## src/rtl/hex_cmd_pkg.sv

```systemverilog
// hex_cmd_pkg: shared constants and state encodings for the hex command codec.
//   ASCII framing bytes, error codes, RX and TX FSM state types.
package hex_cmd_pkg;

    localparam logic [7:0] CR  = 8'h0D;
    localparam logic [7:0] LF  = 8'h0A;
    localparam logic [7:0] SP  = 8'h20;
    localparam logic [7:0] TAB = 8'h09;

    localparam logic [1:0] ERR_NONE = 2'd0;
    localparam logic [1:0] ERR_CHAR = 2'd1;
    localparam logic [1:0] ERR_OVF  = 2'd2;

    typedef enum logic [1:0] {R_ACC, R_DISCARD, R_PUSH} rx_state_e;
    typedef enum logic [1:0] {T_IDLE, T_HEX, T_EOL} tx_state_e;

endpackage

```

## src/rtl/hex_char_conv.sv

```systemverilog
// hex_char_conv: combinational ASCII <-> hex nibble conversion.
//   ascii_i  -> is_hex_o, nibble_o : classify a byte and decode its digit value
//   nibble_i -> ascii_o            : encode a nibble, case chosen by P_UPPERCASE
module hex_char_conv #(
    parameter bit P_UPPERCASE = 1'b1
) (
    input  logic [7:0] ascii_i,
    output logic       is_hex_o,
    output logic [3:0] nibble_o,
    input  logic [3:0] nibble_i,
    output logic [7:0] ascii_o
);

    logic       is_dig;
    logic       is_af;
    logic [7:0] lc;

    // Folding bit 5 maps 'A'-'F' onto 'a'-'f' so one range test covers both cases.
    assign lc       = ascii_i | 8'h20;
    assign is_dig   = (ascii_i >= 8'h30) && (ascii_i <= 8'h39);
    assign is_af    = (lc >= 8'h61) && (lc <= 8'h66);
    assign is_hex_o = is_dig || is_af;
    // Low nibble of 'A'/'a' is 1, so adding 9 yields 10..15.
    assign nibble_o = is_dig ? ascii_i[3:0] : (is_af ? ascii_i[3:0] + 4'd9 : 4'd0);
    assign ascii_o  = (nibble_i < 4'd10) ? {4'h3, nibble_i}
                    : (P_UPPERCASE ? 8'h37 : 8'h57) + {4'h0, nibble_i};

endmodule

```

## src/rtl/hex_cmd_codec.sv

```systemverilog
// hex_cmd_codec: ASCII hex command parser (RX) and hex response renderer (TX).
//   rx_*  : ASCII bytes in (valid/ready)      cmd_* : assembled command words out
//   rsp_* : response words in (valid/ready)   tx_*  : ASCII bytes out
//   err_* : error strobe, last error code, saturating error count
module hex_cmd_codec
    import hex_cmd_pkg::*;
#(
    parameter int P_WORD_W    = 32,
    parameter bit P_UPPERCASE = 1'b1,
    parameter int P_TX_EOL    = 2
) (
    input  logic                clk,
    input  logic                rst,
    input  logic [7:0]          rx_data_i,
    input  logic                rx_valid_i,
    output logic                rx_ready_o,
    output logic [P_WORD_W-1:0] cmd_data_o,
    output logic                cmd_valid_o,
    input  logic                cmd_ready_i,
    input  logic [P_WORD_W-1:0] rsp_data_i,
    input  logic                rsp_valid_i,
    output logic                rsp_ready_o,
    output logic [7:0]          tx_data_o,
    output logic                tx_valid_o,
    input  logic                tx_ready_i,
    output logic                err_pulse_o,
    output logic [1:0]          err_code_o,
    output logic [7:0]          err_count_o
);

    localparam int N  = P_WORD_W / 4;
    localparam int CW = $clog2(N + 1);
    localparam int IW = (N > 1) ? $clog2(N) : 1;

    rx_state_e           rx_state_q, rx_state_d;
    logic [P_WORD_W-1:0] acc_q, acc_d, cmd_data_q, cmd_data_d;
    logic [CW-1:0]       cnt_q, cnt_d;
    logic                cmd_valid_q, cmd_valid_d, err_pulse_q, err_pulse_d;
    logic [1:0]          err_code_q, err_code_d;
    logic [7:0]          err_count_q, err_count_d;
    logic                rx_fire, rx_is_hex, rx_is_ws, rx_is_term;
    logic [3:0]          rx_nibble;
    logic [7:0]          rx_ascii_unused;

    tx_state_e           tx_state_q, tx_state_d;
    logic [P_WORD_W-1:0] word_q, word_d, tx_next;
    logic [IW-1:0]       idx_q, idx_d;
    logic [7:0]          tx_data_q, tx_data_d, tx_ascii;
    logic                tx_valid_q, tx_valid_d, tx_fire;
    logic                tx_is_hex_unused;
    logic [3:0]          tx_nibble_unused;

    hex_char_conv #(.P_UPPERCASE(P_UPPERCASE)) u_rx_conv (
        .ascii_i (rx_data_i),
        .is_hex_o(rx_is_hex),
        .nibble_o(rx_nibble),
        .nibble_i(4'h0),
        .ascii_o (rx_ascii_unused)
    );

    hex_char_conv #(.P_UPPERCASE(P_UPPERCASE)) u_tx_conv (
        .ascii_i (8'h00),
        .is_hex_o(tx_is_hex_unused),
        .nibble_o(tx_nibble_unused),
        .nibble_i(tx_next[P_WORD_W-1 -: 4]),
        .ascii_o (tx_ascii)
    );

    // Ready strobes are gated by rst so they read 0 while reset is held.
    assign rx_ready_o  = !rst && (rx_state_q != R_PUSH);
    assign rsp_ready_o = !rst && (tx_state_q == T_IDLE);
    assign rx_fire     = rx_valid_i && rx_ready_o;
    assign rx_is_ws    = (rx_data_i == SP) || (rx_data_i == TAB);
    assign rx_is_term  = (rx_data_i == CR) || (rx_data_i == LF);
    assign tx_fire     = tx_valid_q && tx_ready_i;
    // The word is shifted left per digit so the next digit is always the top nibble.
    assign tx_next     = (tx_state_q == T_IDLE) ? rsp_data_i : word_q << 4;

    assign cmd_data_o  = cmd_data_q;
    assign cmd_valid_o = cmd_valid_q;
    assign tx_data_o   = tx_data_q;
    assign tx_valid_o  = tx_valid_q;
    assign err_pulse_o = err_pulse_q;
    assign err_code_o  = err_code_q;
    assign err_count_o = err_count_q;

    always_comb begin
        rx_state_d  = rx_state_q;
        acc_d       = acc_q;
        cnt_d       = cnt_q;
        cmd_data_d  = cmd_data_q;
        cmd_valid_d = cmd_valid_q;
        err_pulse_d = 1'b0;
        err_code_d  = err_code_q;
        case (rx_state_q)
            R_ACC: if (rx_fire) begin
                if (rx_is_hex && cnt_q < CW'(N)) begin
                    acc_d = (acc_q << 4) | P_WORD_W'(rx_nibble);
                    cnt_d = cnt_q + CW'(1);
                end else if (rx_is_hex) begin
                    err_pulse_d = 1'b1;
                    err_code_d  = ERR_OVF;
                    rx_state_d  = R_DISCARD;
                end else if (rx_is_term && cnt_q != '0) begin
                    cmd_data_d  = acc_q;
                    cmd_valid_d = 1'b1;
                    rx_state_d  = R_PUSH;
                end else if (!rx_is_term && !rx_is_ws) begin
                    err_pulse_d = 1'b1;
                    err_code_d  = ERR_CHAR;
                    rx_state_d  = R_DISCARD;
                end
            end
            R_DISCARD: if (rx_fire && rx_is_term) begin
                acc_d      = '0;
                cnt_d      = '0;
                rx_state_d = R_ACC;
            end
            R_PUSH: if (cmd_ready_i) begin
                cmd_valid_d = 1'b0;
                acc_d       = '0;
                cnt_d       = '0;
                rx_state_d  = R_ACC;
            end
            default: rx_state_d = R_ACC;
        endcase
        err_count_d = (err_pulse_d && err_count_q != 8'hFF) ? err_count_q + 8'd1 : err_count_q;
    end

    always_ff @(posedge clk) begin
        if (rst) begin
            rx_state_q  <= R_ACC;
            acc_q       <= '0;
            cnt_q       <= '0;
            cmd_data_q  <= '0;
            cmd_valid_q <= 1'b0;
            err_pulse_q <= 1'b0;
            err_code_q  <= ERR_NONE;
            err_count_q <= 8'd0;
        end else begin
            rx_state_q  <= rx_state_d;
            acc_q       <= acc_d;
            cnt_q       <= cnt_d;
            cmd_data_q  <= cmd_data_d;
            cmd_valid_q <= cmd_valid_d;
            err_pulse_q <= err_pulse_d;
            err_code_q  <= err_code_d;
            err_count_q <= err_count_d;
        end
    end

    always_comb begin
        tx_state_d = tx_state_q;
        word_d     = word_q;
        idx_d      = idx_q;
        tx_data_d  = tx_data_q;
        tx_valid_d = tx_valid_q;
        case (tx_state_q)
            T_IDLE: if (rsp_valid_i) begin
                word_d     = tx_next;
                idx_d      = IW'(N - 1);
                tx_data_d  = tx_ascii;
                tx_valid_d = 1'b1;
                tx_state_d = T_HEX;
            end
            T_HEX: if (tx_fire) begin
                if (idx_q != '0) begin
                    word_d    = tx_next;
                    idx_d     = idx_q - IW'(1);
                    tx_data_d = tx_ascii;
                end else if (P_TX_EOL == 0) begin
                    tx_valid_d = 1'b0;
                    tx_state_d = T_IDLE;
                end else begin
                    tx_data_d  = (P_TX_EOL == 2) ? CR : LF;
                    tx_state_d = T_EOL;
                end
            end
            // Only CR or LF is ever presented here, so the byte itself tracks progress.
            T_EOL: if (tx_fire) begin
                if (tx_data_q == CR) begin
                    tx_data_d = LF;
                end else begin
                    tx_valid_d = 1'b0;
                    tx_state_d = T_IDLE;
                end
            end
            default: tx_state_d = T_IDLE;
        endcase
    end

    always_ff @(posedge clk) begin
        if (rst) begin
            tx_state_q <= T_IDLE;
            word_q     <= '0;
            idx_q      <= '0;
            tx_data_q  <= 8'h00;
            tx_valid_q <= 1'b0;
        end else begin
            tx_state_q <= tx_state_d;
            word_q     <= word_d;
            idx_q      <= idx_d;
            tx_data_q  <= tx_data_d;
            tx_valid_q <= tx_valid_d;
        end
    end

endmodule
```

## config.mk

```make
export PLATFORM = ihp-sg13g2
export DESIGN_NAME = hex_cmd_codec
export DESIGN_NICKNAME = d
export VERILOG_FILES = /design/src/rtl/hex_cmd_pkg.sv /design/src/rtl/hex_char_conv.sv /design/src/rtl/hex_cmd_codec.sv
export SDC_FILE = /design/constraint.sdc
export NUM_CORES = 1
export LEC_CHECK = 0
export BUFFER_PORTS_ARGS = -buffer_cell sg13g2_buf_1
export CORE_ASPECT_RATIO = 0.5
export CORE_MARGIN = 20
export CORE_UTILIZATION = 52
export CTS_CLUSTER_DIAMETER = 150
export DETAILED_ROUTE_END_ITERATION = 10
export PLACE_DENSITY = 0.84
export SLEW_MARGIN = 20
export SYNTH_ARGS = -nofsm -noshare
export SYNTH_HDL_FRONTEND = slang
export SYNTH_SLANG_ARGS = --single-unit
```

## constraint.sdc

```tcl
create_clock -name clk -period 1.24 [get_ports clk]
set_input_delay 0.186 -clock clk [delete_from_list [all_inputs] [get_ports clk]]
set_output_delay 0.186 -clock clk [all_outputs]
set_load 0.05 [all_outputs]
```

# Yosys cells after proc, flatten, opt, wreduce, memory -nomap -nowiden
# Index checks and enable logic that the tools add are counted.
op_classes:
  addsub: 5
  magnitude_cmp: 6
  n_eq_ne: 27
  n_mux: 60
  bitwise_logic: 3
  n_reduce_logical: 36
ops:
  columns: ["op", "n"]
  rows:
  - ["$mux W32", 5]
  - ["$pmux W32 S3", 1]
  - ["$mux W28", 3]
  - ["$pmux W28 S2", 1]
  - ["$mux W8", 5]
  - ["$eq A8 B4 Y1 const B", 4]
  - ["$ne A2 B2 Y1 const B", 16]
  - ["$or A32 B4 Y32", 1]
  - ["$reduce_and A5 Y1", 6]
  - ["$mux W2", 14]
  - ["$mux W4", 6]
  - ["$pmux W8 S3", 1]
  - ["$mux W1", 14]
  - ["$pmux W2 S3", 2]
  - ["$pmux W4 S3", 1]
  - ["$logic_and A1 B1 Y1", 11]
  - ["$mux W3", 3]
  - ["$reduce_bool A3 Y1", 3]
  - ["$add A8 B1 Y8 const B", 1]
  - ["$eq A8 B6 Y1 const B", 1]
  - ["$ge A8 B6 Y1 const B", 1]
  - ["$ge A8 B7 Y1 const B", 1]
  - ["$le A8 B6 Y1 const B", 1]
  - ["$le A8 B7 Y1 const B", 1]
  - ["other kinds (20)", 34]
word_totals:
  ff_bits: 124
  in_bits: 46
  output_inout_bits: 55

# Depth between registers and ports, before layout
# Gate-level depths: netlist of run 1.
logic_depth:
  word_depth: 11
  ltp_mapped: 10

# Modules after synthesis
# A second synthesis of run 1 with hierarchy kept.
unflattened:
  cells_unflattened: 818
  hier_area_um2: 12618.9
modules_own_cells:
  columns: ["mod", "instances", "cells_each", "area_per_inst_um2", "seq_area_each_um2"]
  rows:
  - ["hex_cmd_codec", 1, 738, 11864.2, 6074.6]
  - ["hex_char_conv", 2, 40, 377.3, 0.0]

# Least setup slack after synthesis of run 1
# No wires, ideal clock.
synth_path:
  kind: "in2reg"
  start: "in rx_data_i[3]"
  end: "reg acc_q[14]"
  t_arrival_ns: 1.167
  setup_slack_ns: -0.049
  stages: 10
  n_path_buf: 5
  path_cell_list: "buf_8 or3_1 buf_2 nor3_1 a221oi_1 buf_4 nor2_2 buf_8 buf_8 mux2_1"
synth_via:
  elab_chain_len: 6
synth_rtl:
  columns: ["item", "line_no", "source"]
  rows:
  - ["from (decl)", "hex_cmd_codec.sv:14", "input logic [7:0] rx_data_i,"]
  - ["$ge A8 B6 Y1, or another cell as far along", "hex_char_conv.sv:20", "assign is_dig = (ascii_i >= 8'h30) && (ascii_i <= 8'h39);"]
  - ["$logic_and A1 B1 Y1, on equally long branches", "hex_char_conv.sv:20, hex_char_conv.sv:21", null]
  - ["$logic_or A1 B1 Y1", "hex_char_conv.sv:22", "assign is_hex_o = is_dig || is_af;"]
  - ["$logic_and A1 B1 Y1", "hex_cmd_codec.sv:97", "if (rx_is_hex && cnt_q < CW'(N)) begin"]
  - ["$ne A2 B2 Y1 (no source line)", null, null]
  - ["$reduce_and A5 Y1 (no source line) (*)", null, null]
  - ["to (signal assigned)", "hex_cmd_codec.sv:133", "acc_q <= '0;"]
  - ["to (signal assigned)", "hex_cmd_codec.sv:142", "acc_q <= acc_d;"]
  - ["to (decl)", "hex_cmd_codec.sv:36", "logic [P_WORD_W-1:0] acc_q, acc_d, cmd_data_q, cmd_data_d;"]
# Every way passes the cells marked *; elsewhere a longest branch is shown, timed or not.
# A chain may end at the register's enable or synchronous reset.

# Worst setup path after layout of run 1
layout_path:
  start: "reg rx_state_q[1]"
  end: "reg acc_q[23]"
layout_via:
  elab_chain_len: 6
layout_rtl:
  columns: ["item", "line_no", "source"]
  rows:
  - ["from (decl)", "hex_cmd_codec.sv:35", "rx_state_e rx_state_q, rx_state_d;"]
  - ["from (signal assigned)", "hex_cmd_codec.sv:141", "rx_state_q <= rx_state_d;"]
  - ["$ne A2 B2 Y1", "hex_cmd_codec.sv:70", "assign rx_ready_o = !rst && (rx_state_q != R_PUSH);"]
  - ["$logic_and A1 B1 Y1", "hex_cmd_codec.sv:70", null]
  - ["$logic_and A1 B1 Y1", "hex_cmd_codec.sv:72", "assign rx_fire = rx_valid_i && rx_ready_o;"]
  - ["$logic_and A1 B1 Y1", "hex_cmd_codec.sv:114", "R_DISCARD: if (rx_fire && rx_is_term) begin"]
  - ["$ne A2 B2 Y1 (no source line)", null, null]
  - ["$reduce_and A5 Y1 (no source line)", null, null]
# Parallel ways exist; a longest one is shown, timed or not.

==> results of run 1 <==
-- cell families after synthesis --
logic type,count (synthesis),share of synthesized area
other,2,0.00120
muxes,62,0.0931
and+or+nand+nor,312,0.231
xor gates and xnor gates,1,0.00120
buffers and inverters,109,0.0823
AOI/OAI and AO/OA,102,0.0965
DFF,122,0.495
-- final timing paths --
kind,slack [ps],endpoint
worst max-delay path,-40,acc_q[23]
worst min-delay path,40,word_q[3]
worst max register to register,-40,acc_q[23]
worst min register to register,290,cmd_data_o[22]
-- cell usage in the layout, fill, tap and decap left out, drive strengths merged, types with 8 or more instances in the layout --
master and n:
a21oi 58, or3 8, tiehi 122, mux2 62
a22oi 8, o21ai 22, dfrbpq 122, nand2 86
inv 57, nand2b 14, nor2b 11, buf 281
or2 8, nor2 70, nor4 8, nand3 14
nor3 69
-- sequential cells by signal (all words and copies together) (netlist names) --
signal	count
acc_q	32
cmd_data_o	32
word_q	28
err_count_o	8
tx_data_o	6
cnt_q	4
idx_q	3
err_code_o	2
rx_state_q	2
tx_state_q	2
cmd_valid_o	1
err_pulse_o	1
tx_valid_o	1
-- through the flow --
stage               area, um2  cells  setup slack (ps)  total power [mW]
finish                  16300   1062             -37.7              12.0
global route            16300   1062             -98.9              12.4
detailed placement      14200    990              -167              6.66
global placement        14200    990              -110              6.62
floorplan               13000    831             -18.2              6.38
CTS                     15800   1049             -8.67              12.0
-- critical path, stage by stage, from the launching register on --
cell,delay [ps]
dfrbpq_2,190
buf_1,80
or2_1,110
nor4_1,130
a22oi_1,140
buf_2,150
buf_4,110
or3_1,170
a21oi_1,80
-- report_power, final --
group | internal, mW | switching, mW | total [mW]
registers | 5.57 | 0.0817 | 5.65
logic | 0.443 | 0.591 | 1.03
clock network | 3.83 | 1.53 | 5.36
total | 9.84 | 2.20 | 12.0
-- layout make-up --
| cell class | count | share of cell area |
|---|---|---|
| clock buffer | 49 | 0.0924 |
| clock inverter | 6 | 0.00201 |
| inverter | 51 | 0.0172 |
| multi-input combinational | 477 | 0.325 |
| sequential | 122 | 0.368 |
| tie | 123 | 0.0549 |
| timing repair buffer | 234 | 0.141 |
-- per-layer routing --
layer,track usage,share of wire
Metal3,0.117,0.37
Metal2,0.243,0.59
Metal5,0,0.00062
Metal4,0.000470,0.041
-- what timing repair did --
action / 4_1_cts / 5_1_grt
resized for setup: 4 / 61
hold buffers: 2 / 0
pin swaps: 1 / 16
endpoints found under the setup margin: 7 / 95
setup buffers: 2 / 13
endpoints found under the hold margin: 2 / 0
==> impl_metrics.py, run 1 <==
metrics = {
    "sta": {
        "period_needed_ps": 1280,
        "fin_crit_sh": 1.03,
        "tns_ps": -398,
        "drv_fanout": 1,
        "setup_viol": 31,
        "whs_ps": 42.2,
        "worst_clock_skew_ps": 8.56,
        "relSlewSlack": 0.894,
        "rsz0062_at_grt": "true",
        "report.final.slew_viol_count": 0,
        "worst_slew_pin_slew_ps": 265,
        "max_freq_mhz": 783,
        "worst_slack_ps": -37.7,
        "hold_viol_final": 0,
    },
    "floorplan": {
        "core_um2": 21900,
        "die_w_um": 256,
        "die_area_um2": 37800,
        "std_cell_rows": 27,
        "taps": 0,
        "die_h_um": 148,
        "boundaryPins": 101,
        "initial_core_util": 0.551,
    },
    "outcome": {
        "status": "complete, but fails checks",
        "violations": "fanout limit, setup timing",
    },
    "layout": {
        "area_growth_pct": 34.7,
        "drive_above_1_share": 0.202,
        "nets": 1104,
        "final_core_util": 0.741,
        "diodes": 0,
        "ff_latch_area_um2": 5980,
        "nFillCells": 896,
        "multi_input_area_um2": 5290,
    },
    "grt": {
        "grt_pass1_wl_um": 38900,
        "grtUsageTotal": 0.0863,
        "grt_antenna_before_repair": 0,
        "grt_pass1_vias": 6033,
        "grt_max_degree": 17,
        "grt_overflow": 0,
    },
    "worst_setup_path": {
        "critPathArrivalTime_ps": 1500,
        "crit_required_ps": 1460,
        "endpoint_kind": "register",
        "reg2reg_depth": 8,
        "crit_type": "register to register",
        "worstSetupStartpoint": "rx_state_q[1]",
        "cp_max_fo": 8,
        "startpoint_type": "register",
        "timing.rr.start": "rx_state_q[1]",
    },
    "clock_network": {
        "numCtsBuffers": 49,
        "clockBufferDepth": 3,
        "cts_sinks": 122,
        "cts-root-buf": "buf_8",
        "clock_latency_ps": 360,
        "h-tree-depth": 5,
        "cts_tree": "done",
        "path_clk_slew_ps": 20,
    },
    "route": {
        "drt-initial-drc-count": 469,
        "num_vias": 6005,
        "dr_wl_metal4_um": 1050,
        "wl_metal2_um": 15300,
        "wl_metal3_um": 9420,
        "wl_per_cell_um": 24.3,
        "drt_wl_total_um": 25800,
        "route.antenna.remaining_nets": 0,
        "drcViolationCount": 0,
        "firstDrtPassIters": 5,
        "avgViaCountPerCell": 5.65,
    },
    "placement": {
        "dp_hpwl_um": 18300,
        "io_buffers": 99,
        "gp_congestion": 0.492,
    },
    "synthesis": {
        "synth_top_area_share": 0.495,
        "ys_top_cells_by_area": "dfrbpq_1 49%, mux2_1 9.3%, nor3_1 5.2%",
        "synth.most_common_cell": "dfrbpq_1",
        "synth_area_um2": 12100,
        "synthTopCellsByCount": "122 x dfrbpq_1, 69 x nor2_1, 69 x nor3_1",
        "avgSynthCellArea_um2": 17.0,
        "syn_inst": 710,
        "synth_seq_cells": 122,
        "synth_cell_types": 37,
        "ys_seq_area_frac": 0.495,
        "ys.flop_type": "dfrbpq_1",
        "synth_top_cell_by_area": "dfrbpq_1",
        "yosysWarnings": 1,
    },
    "hold_path": {
        "worstHoldPathType": "input port to register",
        "hold_depth": 3,
        "hp-start": "rsp_data_i[3]",
    },
    "power": {
        "powerDensity_nw_per_um2": 740,
        "ir_worst_vdd_v": 0.0209,
        "p_leak_nw": 488,
    },
    "run": {
        "drv_cap": 0,
    },
}
No activity file was read; power rests on OpenSTA's default activity.
==> run 2, diff against run 1 <==
--- a/config.mk
+++ b/config.mk
@@ -8,11 +8,12 @@
 export BUFFER_PORTS_ARGS = -buffer_cell sg13g2_buf_1
 export CORE_ASPECT_RATIO = 0.5
 export CORE_MARGIN = 20
-export CORE_UTILIZATION = 52
+export CORE_UTILIZATION = 53
 export CTS_CLUSTER_DIAMETER = 150
 export DETAILED_ROUTE_END_ITERATION = 10
-export PLACE_DENSITY = 0.84
+export PLACE_DENSITY = 0.85
 export SLEW_MARGIN = 20
 export SYNTH_ARGS = -nofsm -noshare
 export SYNTH_HDL_FRONTEND = slang
+export SYNTH_HIERARCHICAL = 1
 export SYNTH_SLANG_ARGS = --single-unit
==> run 2 against run 1 <==
The run still ends with fanout limit, setup timing unresolved; core utilization is 2.1 points higher; final cell count is 11% higher; worst setup slack better by 8.8 ps; clock power is 0.7% higher; global-route usage is 1.2 points higher; cell area is 2.7% higher; area after synthesis is 1.3% higher; flip-flop and latch count is 2 higher; die area is 0.51% lower; via count is 19% higher; largest power group unchanged.
==> impl_metrics.py, run 2 <==
metrics = {
    "clock_network": {
        "path_clk_slew_ps": 20,
        "clock_latency_ps": 370,
        "clockBufferDepth": 3,
        "numCtsBuffers": 49,
        "cts_sinks": 124,
        "h-tree-depth": 5,
        "cts-root-buf": "buf_8",
        "cts_tree": "done",
    },
    "route": {
        "drt-initial-drc-count": 659,
        "wl_per_cell_um": 24.8,
        "num_vias": 7137,
        "drcViolationCount": 0,
        "drt_wl_total_um": 29300,
        "route.antenna.remaining_nets": 0,
        "firstDrtPassIters": 5,
        "avgViaCountPerCell": 6.03,
    },
    "floorplan": {
        "taps": 0,
        "core_um2": 21900,
        "die_h_um": 147,
        "boundaryPins": 101,
        "die_w_um": 255,
        "std_cell_rows": 27,
        "initial_core_util": 0.559,
        "die_area_um2": 37600,
    },
    "synthesis": {
        "synth_area_um2": 12200,
        "yosysWarnings": 5,
        "syn_inst": 777,
        "avgSynthCellArea_um2": 15.7,
    },
    "sta": {
        "rsz0062_at_grt": "true",
        "max_freq_mhz": 788,
        "worst_clock_skew_ps": 5.27,
        "hold_viol_final": 0,
        "whs_ps": 21.2,
        "fin_crit_sh": 1.02,
        "period_needed_ps": 1270,
        "relSlewSlack": 0.884,
        "setup_viol": 15,
        "report.final.slew_viol_count": 0,
        "worst_slack_ps": -29.0,
        "drv_fanout": 1,
        "worst_slew_pin_slew_ps": 292,
    },
    "power": {
        "ir_worst_vdd_v": 0.0123,
        "p_leak_nw": 473,
        "powerDensity_nw_per_um2": 735,
    },
    "placement": {
        "gp_congestion": 0.500,
        "io_buffers": 100,
        "placed_area_um2": 14500,
        "dp_hpwl_um": 19300,
    },
    "grt": {
        "grtUsageTotal": 0.0982,
        "grt_max_degree": 17,
        "grt_overflow": 0,
        "grt_pass1_wl_um": 43800,
        "grt_pass1_vias": 6744,
        "grt_antenna_before_repair": 0,
    },
    "layout": {
        "layout_commonest_cell": "buf_1",
        "stdcell_area_um2": 16700,
        "nets": 1227,
        "nFillCells": 805,
        "diodes": 0,
        "drive_above_1_share": 0.145,
        "layout_common_cells": "218 x buf_1, 124 x tiehi, 121 x dfrbpq_1",
        "area_growth_pct": 36.5,
    },
    "outcome": {
        "status": "complete, but fails checks",
        "violations": "fanout limit, setup timing",
    },
    "worst_setup_path": {
        "crit_required_ps": 1460,
        "critPathArrivalTime_ps": 1490,
        "endpoint_kind": "register",
        "crit_type": "register to register",
        "startpoint_type": "register",
        "cp_max_fo": 5,
    },
    "hold_path": {
        "worstHoldPathType": "input port to register",
    },
    "run": {
        "drv_cap": 0,
    },
}
run 2: metal layers:
layer   up-vias  wire, um  GRT usage
Metal1     3469         -          -
Metal5        -        77          0
Metal3      419     10900      0.133
Metal4       11      2220    0.00566
Metal2     3238     16200      0.273
run 2: critical path: stages, from the launching register on:
cell      delay [ps]
dfrbpq_2         190
nor2_2           110
buf_1            110
mux2_1           190
buf_1             90
o21ai_1           80
xnor2_1          130
a221oi_1         110
nor3_1           120
run 2: final timing paths:
kind / startpoint / end / slack [ps] / cells past startpoint
max: tx_state_q[0] / tx_data_o[0] / -30 / 8
min: rsp_data_i[0] / word_q[0] / 20 / 3
max reg2reg: tx_state_q[0] / tx_data_o[0] / -30 / 8
min reg2reg: cmd_data_o[9] / cmd_data_o[9] / 290 / 2
run 2: power by group:
group	internal (mW)	switching, mW	total [mW]
combinational	0.454	0.688	1.14
clock	3.83	1.57	5.40
sequential	5.65	0.0836	5.74
total	9.93	2.34	12.3
run 2: through the flow:
stage                      util  cells  setup slack, ps  power, mW  setup TNS [ps]
final                     0.763   1183            -29.0       12.3            -194
after global routing      0.763   1183            -99.4       12.6           -1940
after CTS                 0.742   1158            -18.1       12.1           -47.9
after detailed placement  0.664   1098             -371       6.68          -24060
after global placement    0.664   1097             -281       6.64          -18470
after floorplan               -    900             -226       6.42           -9330
run 2: cell type report:
cell class	instances	area, um2	share of cell area
timing repair buffer	298	2810	0.168
inverter	15	88.9	0.00532
clock buffer	49	1500	0.0900
clock inverter	4	21.8	0.00130
tie	125	907	0.0543
sequential	124	6080	0.364
multi-input combinational	568	5300	0.317
run 2: what timing repair did:
action	in CTS	in global routing
setup endpoints to repair	35	113
hold endpoints to repair	1	0
resized for setup	25	49
setup buffers	6	26
pin swaps	5	31
hold buffers	1	0
==> run 3, diff against run 2 <==
--- a/config.mk
+++ b/config.mk
@@ -10,6 +10,7 @@
 export CORE_MARGIN = 20
 export CORE_UTILIZATION = 53
 export CTS_CLUSTER_DIAMETER = 150
+export CTS_CLUSTER_SIZE = 7
 export DETAILED_ROUTE_END_ITERATION = 10
 export PLACE_DENSITY = 0.85
 export SLEW_MARGIN = 20
==> constraint.sdc (replaced) <==
create_clock -name clk -period 1.24 [get_ports clk]
set_input_delay 0.248 -clock clk [delete_from_list [all_inputs] [get_ports clk]]
set_output_delay 0.248 -clock clk [all_outputs]
set_load 0.05 [all_outputs]
==> run 3 against run 2 <==
Total power up 1.6%; hold slack better by 53 ps; global-route usage up 0.53 points; flip-flop and latch count unchanged; the run still ends with fanout limit, setup timing unresolved; fmax down 6.9%; die area unchanged; combinational power up 12%; register-to-register slack worse by 60 ps.
==> impl_metrics.py, run 3 (same netlist as run 2, synthesis figures left out) <==
metrics = {
    "layout": {
        "layout_common_cells": "215 x buf_1, 124 x tiehi, 121 x dfrbpq_1",
        "diodes": 0,
        "drive_above_1_share": 0.158,
        "nets": 1231,
        "layout_commonest_cell": "buf_1",
        "area_growth_pct": 40.9,
        "final_core_util": 0.787,
    },
    "worst_setup_path": {
        "crit_type": "input port to register",
        "endpoint_kind": "register",
        "r2r-end": "word_q[17]",
        "startpoint_type": "input port",
        "reg2reg_depth": 8,
        "cp_max_fo": 4,
        "timing.rr.start": "tx_state_q[0]",
        "critPathArrivalTime_ps": 1600,
        "crit_required_ps": 1480,
        "rrSetupSlack_ps": -90,
    },
    "route": {
        "wl_per_cell_um": 28.4,
        "num_vias": 7648,
        "firstDrtPassIters": 5,
        "avgViaCountPerCell": 6.44,
        "drcViolationCount": 0,
        "drt_wl_total_um": 33700,
        "route.antenna.remaining_nets": 0,
        "drt-initial-drc-count": 862,
    },
    "floorplan": {
        "taps": 0,
        "die_w_um": 255,
        "die_area_um2": 37600,
        "boundaryPins": 101,
        "core_um2": 21900,
        "std_cell_rows": 27,
        "die_h_um": 147,
        "initial_core_util": 0.559,
    },
    "power": {
        "ir_worst_vdd_v": 0.00881,
        "p_leak_nw": 464,
        "report.power.total_mw": 12.5,
        "powerDensity_nw_per_um2": 723,
    },
    "clock_network": {
        "numCtsBuffers": 49,
        "clock_latency_ps": 380,
        "cts-root-buf": "buf_8",
        "path_clk_slew_ps": 20,
        "cts_sinks": 124,
        "cts_tree": "done",
        "h-tree-depth": 5,
        "clockBufferDepth": 3,
    },
    "sta": {
        "max_freq_mhz": 734,
        "period_needed_ps": 1360,
        "rsz0062_at_grt": "true",
        "tns_ps": -3340,
        "setup_viol": 76,
        "worst_slew_pin_slew_ps": 331,
        "report.final.slew_viol_count": 0,
        "fin_crit_sh": 1.10,
        "hold_viol_final": 0,
        "worst_clock_skew_ps": 10.8,
        "relSlewSlack": 0.868,
        "worst_slack_ps": -123,
        "drv_fanout": 1,
        "whs_ps": 73.9,
    },
    "grt": {
        "grt_max_degree": 17,
        "grt_pass1_wl_um": 46100,
        "grt_overflow": 0,
        "grtUsageTotal": 0.104,
        "grt_antenna_before_repair": 0,
        "grt_pass1_vias": 6885,
    },
    "outcome": {
        "status": "complete, but fails checks",
        "violations": "fanout limit, setup timing",
    },
    "placement": {
        "gp_congestion": 0.500,
        "dp_hpwl_um": 19100,
        "io_buffers": 100,
    },
    "hold_path": {
        "hp-start": "rsp_data_i[2]",
        "hold_depth": 3,
        "worstHoldPathType": "input port to register",
        "worst_hold_path.endpoint": "word_q[2]",
    },
    "run": {
        "drv_cap": 0,
    },
}
-- run 3: changes by cell type in the layout (fill, tap and decap cells not counted), moves of 3 or more --
cell / previous run / this run
buf_8: 58 / 73
buf_2: 36 / 28
a21oi_1: 81 / 74
a21oi_2: 9 / 16
buf_16: 17 / 24
buf_4: 17 / 11
buf_1: 218 / 215
nor3_1: 10 / 7
nor3_2: 4 / 7
-- run 3: per-layer routing --
layer | wire, um | track usage | share of wire | up-vias
Metal4 | 3910 | 0.00637 | 0.12 | 2
Metal3 | 12200 | 0.134 | 0.36 | 581
Metal5 | 5 | 0 | 0.00015 | -
Metal2 | 17600 | 0.295 | 0.52 | 3587
Metal1 | - | - | - | 3478
-- run 3: where the power goes --
group          total, mW  internal, mW  switching [mW]
combinational       1.28         0.527           0.748
sequential          5.74          5.65          0.0890
clock               5.45          3.83            1.63
-- run 3: area by class of cell --
| type | instances | area (um2) |
|---|---|---|
| Clock inverter | 4 | 21.8 |
| Inverter | 15 | 87.1 |
| Sequential cell | 124 | 6080 |
| Tie cell | 125 | 907 |
| Clock buffer | 49 | 1500 |
| Fill cell | 735 | 4660 |
| Multi-Input combinational cell | 568 | 5360 |
| Timing Repair Buffer | 302 | 3280 |
-- run 3: per-stage QoR --
step / instances / setup slack (ps) / instance area [um2]
finish: 1187 / -123 / 17200
global route: 1187 / -190 / 17200
CTS: 1159 / -45.7 / 16600
detailed placement: 1085 / -493 / 14600
global placement: 1085 / -369 / 14600
floorplan: 900 / -288 / 13200
-- run 3: worst max-delay path: stages --
cell	delay (ps)
buf_2	70
buf_2	80
nor4_2	140
a21o_1	190
nand2b_1	120
buf_1	100
mux2_1	130
o21ai_1	230
buf_1	150
nand2_1	80
a21oi_1	70
-- run 3: worst max-delay path by stage --
stage	startpoint	endpoint	slack, ps	cells after the start
after global placement	rx_data_i[5]	err_count_o[6]	-370	12
after CTS	tx_state_q[0]	word_q[25]	-50	8
after global routing	rx_data_i[5]	rx_state_q[1]	-190	12
after detailed placement	rx_data_i[2]	err_count_o[6]	-490	12
final	rx_data_i[4]	rx_state_q[1]	-120	11
after floorplan	rx_data_i[3]	acc_q[0]	-290	9
-- run 3: what timing repair did --
action,CTS,global route
cloned,0,0
setup buffers,22,35
pin swaps,24,53
resized for setup,62,59
endpoints found under the setup margin,59,121
hold buffers,0,0
